[config.mk]
export PLATFORM = asap7
export DESIGN_NAME = sn_stream_gen
export DESIGN_NICKNAME = d
export VERILOG_FILES = /design/src/rtl/sng_pkg.sv /design/src/rtl/sng_lfsr.sv /design/src/rtl/sn_stream_gen.sv
export SDC_FILE = /design/constraint.sdc
export NUM_CORES = 1
export LEC_CHECK = 0
export CORE_MARGIN = 2.5
export CORE_UTILIZATION = 50
export CORNER = BC
export DETAILED_ROUTE_END_ITERATION = 10
export DONT_BUFFER_PORTS = 1
export PLACE_DENSITY_LB_ADDON = 0.1
export SLEW_MARGIN = 20
export SYNTH_ARGS = -nofsm -noshare
export SYNTH_HDL_FRONTEND = slang
export SYNTH_SLANG_ARGS = --single-unit
[constraint.sdc]
# times in ps, capacitances in fF
create_clock -name i_clk_sng -period 570 [get_ports i_clk_sng]
set_clock_uncertainty 15 [all_clocks]
set_input_delay 85.5 -clock i_clk_sng [delete_from_list [all_inputs] [get_ports i_clk_sng]]
set_output_delay 85.5 -clock i_clk_sng [all_outputs]
set_load 0.5 [all_outputs]
[src/rtl/sng_pkg.sv]
// rtl/sng_pkg.sv - shared types, LFSR tap table and offset-binary helper for the SNG bank
package sng_pkg;

   typedef enum logic [1:0] {
      IDLE = 2'd0,
      RUN  = 2'd1,
      DONE = 2'd2
   } sng_state_t;

   // Tap masks for a shift-left Fibonacci LFSR; bit i set means stage i feeds back.
   localparam logic [7:0] TAPS_W4 = 8'h0C;  // x^4+x^3+1
   localparam logic [7:0] TAPS_W5 = 8'h14;  // x^5+x^3+1
   localparam logic [7:0] TAPS_W6 = 8'h30;  // x^6+x^5+1
   localparam logic [7:0] TAPS_W7 = 8'h60;  // x^7+x^6+1
   localparam logic [7:0] TAPS_W8 = 8'hB8;  // x^8+x^6+x^5+x^4+1

   function automatic logic [7:0] lfsr_taps(input int width);
      case (width)
         5:       return TAPS_W5;
         6:       return TAPS_W6;
         7:       return TAPS_W7;
         8:       return TAPS_W8;
         default: return TAPS_W4;
      endcase
   endfunction

   // Adding 2^(width-1) modulo 2^width is the same as flipping the sign bit.
   function automatic logic [7:0] offset_bin(input logic [7:0] x, input int width);
      return x ^ (8'h01 << (width - 1));
   endfunction

endpackage

[src/rtl/sng_lfsr.sv]
// rtl/sng_lfsr.sv - de Bruijn (all-zero inserted) Fibonacci LFSR, period 2^WIDTH
module sng_lfsr #(
   parameter int               WIDTH = 4,
   parameter logic [WIDTH-1:0] SEED  = WIDTH'(1)
) (
   input  logic             clk,
   input  logic             rst,
   input  logic             load,
   input  logic             en,
   output logic [WIDTH-1:0] state
);
   import sng_pkg::*;

   localparam logic [WIDTH-1:0] TAPS = WIDTH'(lfsr_taps(WIDTH));

   logic fb;

   // Inverting feedback when the low stages are all zero splices 0 between 100..0 and 00..01.
   assign fb = (^(state & TAPS)) ^ (state[WIDTH-2:0] == '0);

   always_ff @(posedge clk) begin
      if (rst || load) begin
         state <= SEED;
      end else if (en) begin
         state <= {state[WIDTH-2:0], fb};
      end
   end

endmodule

[src/rtl/sn_stream_gen.sv]
// rtl/sn_stream_gen.sv - bipolar stochastic-number generator bank with start/valid/done framing
module sn_stream_gen #(
   parameter int               N_LANE = 4,
   parameter int               WIDTH  = 4,
   parameter int               LEN_W  = 8,
   parameter logic [WIDTH-1:0] SEED   = WIDTH'(4'b0001)
) (
   input  logic                             i_clk_sng,
   input  logic                             i_rst_sng,
   input  logic                             i_start_sng,
   input  logic                             i_stop_sng,
   input  logic [N_LANE-1:0][WIDTH-1:0]     i_x_sng,
   input  logic [LEN_W-1:0]                 i_len_sng,
   output logic                             o_busy_sng,
   output logic                             o_valid_sng,
   output logic [N_LANE-1:0]                o_sn_bit_sng,
   output logic                             o_done_sng
);
   import sng_pkg::*;

   sng_state_t                   state, state_nxt;
   logic [N_LANE-1:0][WIDTH-1:0] xo;
   logic [LEN_W-1:0]             len_q;
   logic [LEN_W-1:0]             cnt;
   logic [WIDTH-1:0]             r;
   logic                         start_ok;
   logic                         last;

   always_ff @(posedge i_clk_sng) begin
      if (i_rst_sng) begin
         state <= IDLE;
      end else begin
         state <= state_nxt;
      end
   end

   always_comb begin
      state_nxt   = state;
      start_ok    = 1'b0;
      o_busy_sng  = 1'b0;
      o_valid_sng = 1'b0;
      o_done_sng  = 1'b0;
      last        = (cnt == len_q);
      case (state)
         IDLE: begin
            if (i_start_sng) begin
               start_ok  = 1'b1;
               state_nxt = RUN;
            end
         end
         RUN: begin
            o_busy_sng  = 1'b1;
            o_valid_sng = 1'b1;
            if (last || i_stop_sng) begin
               state_nxt = DONE;
            end
         end
         DONE: begin
            o_busy_sng = 1'b1;
            o_done_sng = 1'b1;
            state_nxt  = IDLE;
         end
         default: state_nxt = IDLE;
      endcase
   end

   // cnt counts bits already emitted, so the bit with cnt == len_q is the last one.
   always_ff @(posedge i_clk_sng) begin
      if (i_rst_sng) begin
         xo    <= '0;
         len_q <= '0;
         cnt   <= '0;
      end else if (start_ok) begin
         for (int k = 0; k < N_LANE; k++) begin
            xo[k] <= WIDTH'(offset_bin(8'(i_x_sng[k]), WIDTH));
         end
         len_q <= i_len_sng;
         cnt   <= '0;
      end else if (state == RUN) begin
         cnt <= cnt + LEN_W'(1);
      end
   end

   sng_lfsr #(
      .WIDTH (WIDTH),
      .SEED  (SEED)
   ) u_lfsr (
      .clk   (i_clk_sng),
      .rst   (i_rst_sng),
      .load  (start_ok),
      .en    (o_valid_sng),
      .state (r)
   );

   // XOR with the lane index permutes r per lane, so each lane still sees every value once.
   always_comb begin
      o_sn_bit_sng = '0;
      for (int k = 0; k < N_LANE; k++) begin
         o_sn_bit_sng[k] = o_valid_sng && (xo[k] > (r ^ WIDTH'(k)));
      end
   end

endmodule
==> results of run 1 <==
cells in the final DEF, fill, tap and decap left out, drive strengths merged, types with 3 or more instances in the layout:
| cell | synthesis | layout |
|---|---|---|
| OA211 | 28 | 28 |
| MAJ | 7 | 7 |
| OAI21 | 3 | 3 |
| AO21 | 4 | 4 |
| OR3 | 5 | 5 |
| NAND2 | 26 | 26 |
| DFFHQN | 38 | 38 |
| AND3 | 8 | 8 |
| OA21 | 4 | 4 |
| INV | 16 | 17 |
| OR2 | 6 | 6 |
| AND2 | 6 | 6 |
| XNOR2 | 9 | 9 |
| BUF | 9 | 7 |
| NOR2 | 4 | 4 |
kinds of logic (layout without fill, tap and decap cells):
family                   count (synthesis)  in the layout  synth area share, %
AO/OA/AOI/OAI                           44             44                19.48
buffers and inverters                   25             24                5.508
flip-flops                              38             38                43.16
adder cells (fa/ha/maj)                  7              7                3.578
XOR/XNOR                                11             11                6.871
AND/OR/NAND/NOR                         60             60                21.41
routing by layer:
layer / track usage [%] / vias up / share of wire (%)
M6: 0 / 0 / 0
M4: 3.476 / 31 / 15
M1: - / 636 / -
M3: 6.293 / 104 / 39
M2: 8.593 / 864 / 39
M5: 2.209 / 0 / 7.1
M7: 0 / - / 0
power breakdown:
part	internal [µW]	switching [µW]	total, µW
Sequential	110	6.73	117
Combinational	24.2	18.5	42.7
Clock	59.5	37.3	96.8
Total	194	62.6	256
metrics by stage:
stage / hold slack (ps) / setup WS, ps / util [%] / cell area (µm²)
after global routing: 18.16 / 257.3 / 58.17 / 27.77
final: 21.15 / 267.8 / 58.17 / 27.77
after global placement: 34.37 / 286.5 / 55.42 / 26.46
after floorplan: 32.93 / 332.1 / - / 25.68
after CTS: 20.52 / 267.0 / 58.17 / 27.77
after detailed placement: 34.94 / 279.0 / 55.42 / 26.46
worst max-delay path by stage:
| stage | start | to | slack [ps] |
|---|---|---|---|
| after global placement | i_start_sng | xo[10] | 287 |
| after detailed placement | i_start_sng | xo[10] | 279 |
| after floorplan | u_lfsr.state[1] | o_sn_bit_sng[1] | 332 |
| after global routing | state[0] | o_sn_bit_sng[2] | 257 |
| after CTS | state[0] | o_sn_bit_sng[2] | 267 |
| final | state[0] | o_sn_bit_sng[2] | 268 |
worst max-delay path: cells and delay by family, from the launching register on:
family                 cells  cell delay (ps)
DFF                        1               50
AOI/OAI and AO/OA          1               33
buffers and inverters      2               40
and+or+nand+nor            1               36
state kept, by name, indices dropped and copies added, names as in the netlist:
name          cells
cnt               8
len_q             8
state             2
u_lfsr.state      4
xo               16
area by class of cell:
type | instances | area, µm² | area share, %
Clock inverter | 1 | 0.07290 | 0.2625
Multi-Input combinational cell | 122 | 13.18 | 47.45
Inverter | 16 | 0.7436 | 2.677
Sequential cell | 38 | 11.08 | 39.90
Clock buffer | 7 | 1.239 | 4.462
Tap cell | 50 | 1.458 | 5.249
==> flow_metrics.env, run 1 <==
export IMPL_status="completed"
export IMPL_clock_sinks=38
export IMPL_ir_drop_v=0.001957
export IMPL_dieArea_um2=148.0
export IMPL_ios=35
export IMPL_fin_cells=234
export IMPL_syn_area_um2=25.68
export IMPL_worstHoldPathCells=1
export IMPL_maxCapViolations=0
export IMPL_numPortBuffers=0
export IMPL_hold_end="state[0]"
export IMPL_viasPerCell=6.987
export IMPL_rows=25
export IMPL_gp_congestion=0.5014
export IMPL_clock_latency_ps=41
export IMPL_min_period_ps=302.2
export IMPL_cts_buffers=5
export IMPL_hold_viol=0
export IMPL_synth_warnings=1
export IMPL_rsz0062_at_grt="false"
export IMPL_overflow=0
export IMPL_synth_top_area_share_pct=43.16
export IMPL_hpwlAfterDp_um=371.6
export IMPL_ys_top_cells_by_count="DFFHQNx1 (38), OA211x2 (28), NAND2x1 (26)"
export IMPL_critical_path_class="reg2out"
export IMPL_yosysTopAreaCell="DFFHQNx1"
export IMPL_grt_pass1_wl_um=773
export IMPL_cts_root_buf="BUFx2"
export IMPL_cts_tree="built"
export IMPL_vias=1635
export IMPL_cts_buffer_depth=2
export IMPL_synth_flop_cell="DFFHQNx1"
export IMPL_area_growth_pct=8.179
export IMPL_max_freq_mhz=3309
export IMPL_yosys_top_cells_area="DFFHQNx1 (43%), OA211x2 (13%), NAND2x1 (8.9%), XNOR2x2 (5.6%), MAJx2 (3.6%)"
export IMPL_m4WireLength_um=73
export IMPL_critPathSlowestCell="DFFHQNx1"
export IMPL_place_inst=226
export IMPL_p_leak_uw=0.01773
export IMPL_maxSlewViolCount=0
export IMPL_arrival_ps=202
export IMPL_drc=0
export IMPL_powerDensity_nw_per_um2=9233
export IMPL_grt_max_degree=39
export IMPL_die_x_um=12.17
export IMPL_worstSetupEndpointType="output pin"
export IMPL_r2r_start="state[0]"
export IMPL_wl_m3_um=191
export IMPL_postSynthNetCount=213
export IMPL_power_uw=256.5
export IMPL_finalSetupTns_ps=0
export IMPL_ys_seq_area_share_pct=43.16
export IMPL_slew_limit_headroom_pct=27.64
export IMPL_drt_m2_wl_um=195
export IMPL_start_util_pct=53.77
export IMPL_worstHoldStart="i_rst_sng"
export IMPL_ys_async_sr_fraction_pct=0
export IMPL_synth_distinct_cells=30
export IMPL_clk_pin_slew_worst_paths_ps=27
export IMPL_hold_buffers=0
export IMPL_synth_most_common_cell="DFFHQNx1"
export IMPL_dr_pass1_iters=4
export IMPL_critPathRequiredTime_ps=470
export IMPL_max_stage_delay_ps=50
export IMPL_synth_seq_cells=38
export IMPL_worstReg2RegEnd="xo[10]"
export IMPL_fin_crit_sh_pct=53.02
export IMPL_reg2reg_depth=4
export IMPL_core_um2=47.75
export IMPL_tightestPinTransition_ps=231.6
export IMPL_postCtsSetupRepairBufs=0
export IMPL_die_y_um=12.17
export IMPL_drive_gt1_share_pct=40.76
export IMPL_startpoint_type="flop"
export IMPL_cp_max_fo=9
export IMPL_path_cells="INVx1 > NAND2x1 > INVx2 > OA211x2"
export IMPL_grt_pass1_vias=1530
export IMPL_track_usage_pct=4.115
export IMPL_hp_class="in2reg"
export IMPL_syn_area_per_cell_um2=0.1388
export IMPL_antenna_left=0
export IMPL_finalSetupViolations=0
export IMPL_r2r_slack_ps=306
export IMPL_wl_per_cell_um=2.115
export IMPL_netlist_instances=185
export IMPL_cts_resized=0
export IMPL_wl_um=495
export IMPL_h_tree_depth=2
export IMPL_diodes=0
export IMPL_fillers=279
export IMPL_drt_initial_drc_count=31
export IMPL_nets=211
No activity file was read; power rests on OpenSTA's default activity.
==> inputs of run 2 (changes only) <==
==> constraint.sdc (replaced) <==
# times in ps, capacitances in fF
create_clock -name i_clk_sng -period 310 [get_ports i_clk_sng]
set_clock_uncertainty 15 [all_clocks]
set_input_delay 46.5 -clock i_clk_sng [delete_from_list [all_inputs] [get_ports i_clk_sng]]
set_output_delay 46.5 -clock i_clk_sng [all_outputs]
set_load 0.5 [all_outputs]
==> flow_metrics.env, run 2 (synthesis results as in run 1) <==
export IMPL_hold_viol=0
export IMPL_max_freq_mhz=3796
export IMPL_status="completed"
export IMPL_maxSlewViolCount=0
export IMPL_numPortBuffers=0
export IMPL_min_period_ps=263.4
export IMPL_track_usage_pct=4.054
export IMPL_nets=231
export IMPL_drc=0
export IMPL_cts_resized=0
export IMPL_layout_commonest_cell="DFFHQNx1"
export IMPL_grt_pass1_wl_um=772
export IMPL_core_um2=47.75
export IMPL_cts_buffer_depth=2
export IMPL_viasPerCell=6.673
export IMPL_switching_share_pct=24.45
export IMPL_finalSetupViolations=0
export IMPL_top_register="xo"
export IMPL_hp_class="in2reg"
export IMPL_largest_reg_flops=16
export IMPL_h_tree_depth=2
export IMPL_pwr_share_seq_pct=47.3
export IMPL_rsz0062_at_grt="false"
export IMPL_area_growth_pct=13.29
export IMPL_maxCapViolations=0
export IMPL_pre_cts_ws_ps=91.33
export IMPL_wl_per_cell_um=1.941
export IMPL_hold_end="xo[11]"
export IMPL_worstHoldPathCells=2
export IMPL_mostFrequentLayoutCells="DFFHQNx1 (38), OA211x2 (28), NAND2x1 (26), BUFx2 (24), INVx1 (14)"
export IMPL_tightestPinTransition_ps=100.4
export IMPL_finalSetupTns_ps=0
export IMPL_hpwlAfterDp_um=373.5
export IMPL_die_y_um=12.17
export IMPL_layout_setup_ws_ps=46.55
export IMPL_worstSetupEndpointType="output pin"
export IMPL_postCtsSetupRepairBufs=0
export IMPL_power_uw=454.0
export IMPL_path_cells="INVx1 > NAND2x1 > INVx2 > OA211x2"
export IMPL_startpoint_type="flop"
export IMPL_r2r_start="state[0]"
export IMPL_cts_buffers=5
export IMPL_clk_pin_slew_worst_paths_ps=28
export IMPL_hold_buffers=19
export IMPL_wl_um=493
export IMPL_cts_root_buf="BUFx2"
export IMPL_fin_area_um2=29.09
export IMPL_worstReg2RegEnd="xo[4]"
export IMPL_die_x_um=12.17
export IMPL_arrival_ps=202
export IMPL_critical_path_class="reg2out"
export IMPL_slew_limit_headroom_pct=68.64
export IMPL_p_leak_uw=0.01845
export IMPL_ir_drop_v=0.005092
export IMPL_critPathSlowestCell="DFFHQNx1"
export IMPL_p_switching_uw=111.0
export IMPL_antenna_left=0
export IMPL_grt_max_degree=30
export IMPL_grt_pass1_vias=1557
export IMPL_dr_pass1_iters=3
export IMPL_cts_tree="built"
export IMPL_cp_max_fo=9
export IMPL_reg2reg_depth=5
export IMPL_timing_hold_ws_ps=6.546
export IMPL_top_regs="xo (16), cnt (8), len_q (8)"
export IMPL_dpl_instance_area_um2=26.55
export IMPL_clock_latency_ps=40
export IMPL_powerDensity_nw_per_um2=15610
export IMPL_r2r_slack_ps=89
export IMPL_dieArea_um2=148.0
export IMPL_max_stage_delay_ps=50
export IMPL_gp_congestion=0.5114
export IMPL_crit_family="flip-flops"
export IMPL_cp_num_buf_inv=2
export IMPL_overflow=0
export IMPL_clock_sinks=38
export IMPL_fin_crit_sh_pct=84.98
export IMPL_clkPwrFrac_pct=34.7
export IMPL_start_util_pct=53.77
export IMPL_rows=25
export IMPL_intPower_uw=343.0
export IMPL_vias=1695
export IMPL_combPwrFrac_pct=18.0
export IMPL_critPathRequiredTime_ps=249
export IMPL_drt_initial_drc_count=75
export IMPL_diodes=0
export IMPL_drive_gt1_share_pct=46.57
export IMPL_ios=35
export IMPL_worstHoldStart="i_x_sng[11]"
run 2: changes by cell type in the layout (fill, tap and decap cells not counted), sizes merged:
cell,previous run,this run
BUF,7,28
INV,17,16
run 2: layout make-up:
type | instances | area, µm²
fill | 256 | 18.66
multi-input combinational | 122 | 13.18
sequential | 38 | 11.08
timing repair buffer | 20 | 1.473
tap | 50 | 1.458
clock buffer | 8 | 1.152
inverter | 16 | 0.7436
run 2: worst max-delay path by stage:
stage          slack, ps  cells after the start  startpoint              end
6_report              47                      4    state[0]  o_sn_bit_sng[2]
5_1_grt               38                      4    state[0]  o_sn_bit_sng[2]
4_1_cts               47                      4    state[0]  o_sn_bit_sng[2]
3_5_place_dp          91                      5    state[0]         len_q[6]
3_3_place_gp          95                      5    state[0]         len_q[1]
2_1_floorplan         99                      5    state[1]           cnt[7]
run 2: metal layers:
layer / global-route usage [%] / routed length [µm] / vias up
M1: - / - / 676
M2: 9.218 / 218 / 905
M3: 7.085 / 213 / 92
M4: 2.086 / 41 / 22
M5: 1.473 / 21 / 0
M6: 0 / 0 / 0
M7: 0 / 0 / -
run 2: metrics by stage:
stage,cells,utilization (%)
after floorplan,185,-
after global placement,227,55.60
after detailed placement,227,55.60
after CTS,254,60.92
after global routing,254,60.92
final,254,60.92
run 2: power by group through the flow:
stage	registers (µW)	logic (µW)	clock network, µW
4_1_cts	215	81.9	158
6_report	215	81.6	158
3_5_place_dp	222	76.0	0
2_1_floorplan	220	73.3	0
5_1_grt	216	85.6	164
3_3_place_gp	222	74.9	0
run 2: worst reg2reg max path: cells and delay by family (launching register included):
family / cells / stage delay, ps
and+or+nand+nor: 2 / 64
buffers and inverters: 2 / 62
DFF: 1 / 50
AOI/OAI and AO/OA: 1 / 21
==> inputs of run 3 (changes only) <==
--- a/config.mk
+++ b/config.mk
@@ -5,6 +5,7 @@
 export SDC_FILE = /design/constraint.sdc
 export NUM_CORES = 1
 export LEC_CHECK = 0
+export ABC_AREA = 1
 export CORE_MARGIN = 2.5
 export CORE_UTILIZATION = 50
 export CORNER = BC
==> constraint.sdc (replaced) <==
# times in ps, capacitances in fF
create_clock -name i_clk_sng -period 270 [get_ports i_clk_sng]
set_clock_uncertainty 15 [all_clocks]
set_input_delay 40.5 -clock i_clk_sng [delete_from_list [all_inputs] [get_ports i_clk_sng]]
set_output_delay 40.5 -clock i_clk_sng [all_outputs]
set_load 0.5 [all_outputs]
==> flow_metrics.env, run 3 <==
export IMPL_maxSlewViolCount=0
export IMPL_clock_sinks=38
export IMPL_dpl_instance_area_um2=28.75
export IMPL_vias=1848
export IMPL_ys_top_cells_by_count="DFFHQNx1 (38), OA21x2 (26), INVx1 (23)"
export IMPL_overflow=0
export IMPL_startpoint_type="flop"
export IMPL_cts_buffers=5
export IMPL_ir_drop_v=0.002920
export IMPL_rsz0062_at_grt="false"
export IMPL_synth_most_common_cell="DFFHQNx1"
export IMPL_netlist_instances=210
export IMPL_tightestPinTransition_ps=93.81
export IMPL_worstSetupEndpointType="output pin"
export IMPL_arrival_ps=174
export IMPL_antenna_left=0
export IMPL_core_um2=51.93
export IMPL_track_usage_pct=4.138
export IMPL_mostFrequentLayoutCells="BUFx2 (42), DFFHQNx1 (38), OA21x2 (26), INVx1 (23), NAND2x1 (20)"
export IMPL_synth_seq_cells=38
export IMPL_critPathRequiredTime_ps=215
export IMPL_area_growth_pct=14.36
export IMPL_syn_area_per_cell_um2=0.1330
export IMPL_slew_limit_headroom_pct=70.68
export IMPL_clock_latency_ps=38
export IMPL_postCtsSetupRepairBufs=0
export IMPL_cts_root_buf="BUFx2"
export IMPL_switching_share_pct=28.12
export IMPL_die_y_um=12.47
export IMPL_top_register="xo"
export IMPL_p_leak_uw=0.01890
export IMPL_status="completed"
export IMPL_top_regs="xo (16), cnt (8), len_q (8)"
export IMPL_cts_tree="built"
export IMPL_critical_path_class="reg2out"
export IMPL_finalSetupTns_ps=0
export IMPL_viasPerCell=6.243
export IMPL_cts_resized=0
export IMPL_numPortBuffers=0
export IMPL_crit_path_frequent_cell="MAJx2"
export IMPL_critPathSlowestCell="DFFHQNx1"
export IMPL_dr_pass1_iters=2
export IMPL_postSynthNetCount=238
export IMPL_max_freq_mhz=4362
export IMPL_cp_num_buf_inv=1
export IMPL_layout_commonest_cell="BUFx2"
export IMPL_ys_async_sr_fraction_pct=0
export IMPL_place_inst=253
export IMPL_dieArea_um2=155.6
export IMPL_synth_distinct_cells=28
export IMPL_synth_flop_cell="DFFHQNx1"
export IMPL_synth_top_area_share_pct=39.69
export IMPL_powerDensity_nw_per_um2=13940
export IMPL_fin_cells=296
export IMPL_drc=0
export IMPL_clk_pin_slew_worst_paths_ps=25
export IMPL_ios=35
export IMPL_pwr_share_seq_pct=54.7
export IMPL_h_tree_depth=2
export IMPL_nets=273
export IMPL_yosys_top_cells_area="DFFHQNx1 (40%), OA21x2 (9.5%), NAND2x1 (6.3%), OA211x2 (5.8%), NOR2x1 (5.0%)"
export IMPL_drt_initial_drc_count=41
export IMPL_syn_area_um2=27.92
export IMPL_hp_class="in2reg"
export IMPL_yosysTopAreaCell="DFFHQNx1"
export IMPL_ys_seq_area_share_pct=39.69
export IMPL_rows=26
export IMPL_p_switching_uw=125.2
export IMPL_grt_max_degree=38
export IMPL_wl_um=535
export IMPL_cts_buffer_depth=2
export IMPL_start_util_pct=53.76
export IMPL_fin_crit_sh_pct=84.90
export IMPL_crit_family="flip-flops"
export IMPL_max_stage_delay_ps=50
export IMPL_intPower_uw=320.0
export IMPL_cp_max_fo=4
export IMPL_wl_per_cell_um=1.807
export IMPL_path_cells="INVx1 > NOR2x1 > MAJx2 > MAJx2 > OA21x2"
export IMPL_hold_viol=0
export IMPL_finalSetupViolations=0
export IMPL_drive_gt1_share_pct=45.90
export IMPL_hold_buffers=28
export IMPL_maxCapViolations=0
export IMPL_hpwlAfterDp_um=400.3
export IMPL_combPwrFrac_pct=22.8
export IMPL_grt_pass1_vias=1659
export IMPL_clkPwrFrac_pct=22.5
export IMPL_min_period_ps=229.2
export IMPL_largest_reg_flops=16
export IMPL_diodes=0
export IMPL_fin_area_um2=31.93
export IMPL_grt_pass1_wl_um=811
export IMPL_die_x_um=12.47
export IMPL_synth_warnings=1
export IMPL_gp_congestion=0.5249
-- run 3: cell count changes after synthesis, sizes merged, moves of 3 or more --
cell	before	now
NAND3	0	3
XNOR2	9	4
OR2	6	2
AO21	4	9
OA21	4	26
NOR2	4	18
AOI21	1	9
NAND2	26	20
OA211	28	14
INV	16	27
OR3	5	0
XOR2	2	5
-- run 3: final cells by class --
class                   count  area, µm²
clock buffers               6     0.4811
inverters                  27      1.268
fillers                   279      20.00
repair buffers             37      2.697
multi-input cells         136      14.89
flip-flops and latches     38      11.08
well taps                  52      1.516
-- run 3: path summary, 6_finish.rpt --
| kind | startpoint | end | slack [ps] | cells after the start |
|---|---|---|---|---|
| min | i_x_sng[11] | xo[11] | 2 | 3 |
| min reg2reg | xo[3] | xo[3] | 22 | 1 |
| max reg2reg | state[1] | state[0] | 84 | 7 |
| max | u_lfsr.state[0] | o_sn_bit_sng[2] | 41 | 5 |
-- run 3: cell families (layout without fill, tap and decap cells) --
group           after synthesis  after routing  synth area share [%]
compound gates               66             66                 25.85
buf+inv                      36             70                 6.997
fa+ha+maj                     5              5                 2.350
flops                        38             38                 39.69
xor+xnor                      9              9                 5.170
simple gates                 56             56                 19.95
-- run 3: worst reg2reg max path, stage delays in order, from the launching register on --
cell and delay, ps:
DFFHQNx1 46, INVx2 10, NOR2x2 26, INVx2 29, NOR2x1 17, OAI21x1 13, AOI21x1 10, BUFx2 15
-- run 3: per-layer routing --
layer	up-vias	routed length, µm	track usage (%)
M1	766	-	-
M2	983	222	9.025
M3	80	221	7.183
M4	19	57	2.736
M5	0	32	1.410
M6	0	0	0
M7	-	0	0
-- run 3: stage by stage --
step / worst slack (ps) / hold WS, ps / util (%) / total power (µW)
final: 40.77 / 2.238 / 61.48 / 445.2
after global routing: 33.89 / 0.4502 / 61.48 / 458.1
after CTS: 39.42 / 0.01407 / 60.22 / 443.7
after detailed placement: 83.40 / 21.38 / 55.36 / 340.6
after global placement: 84.89 / 20.94 / 55.36 / 339.5
after floorplan: 89.09 / 20.13 / - / 336.4
-- run 3: power groups by stage --
stage / clock network [µW] / logic [µW] / registers (µW)
floorplan: 0 / 85.7 / 251
global route: 107 / 106 / 245
global placement: 0 / 87.4 / 252
CTS: 101 / 98.8 / 244
finish: 100 / 101 / 244
detailed placement: 0 / 88.4 / 252
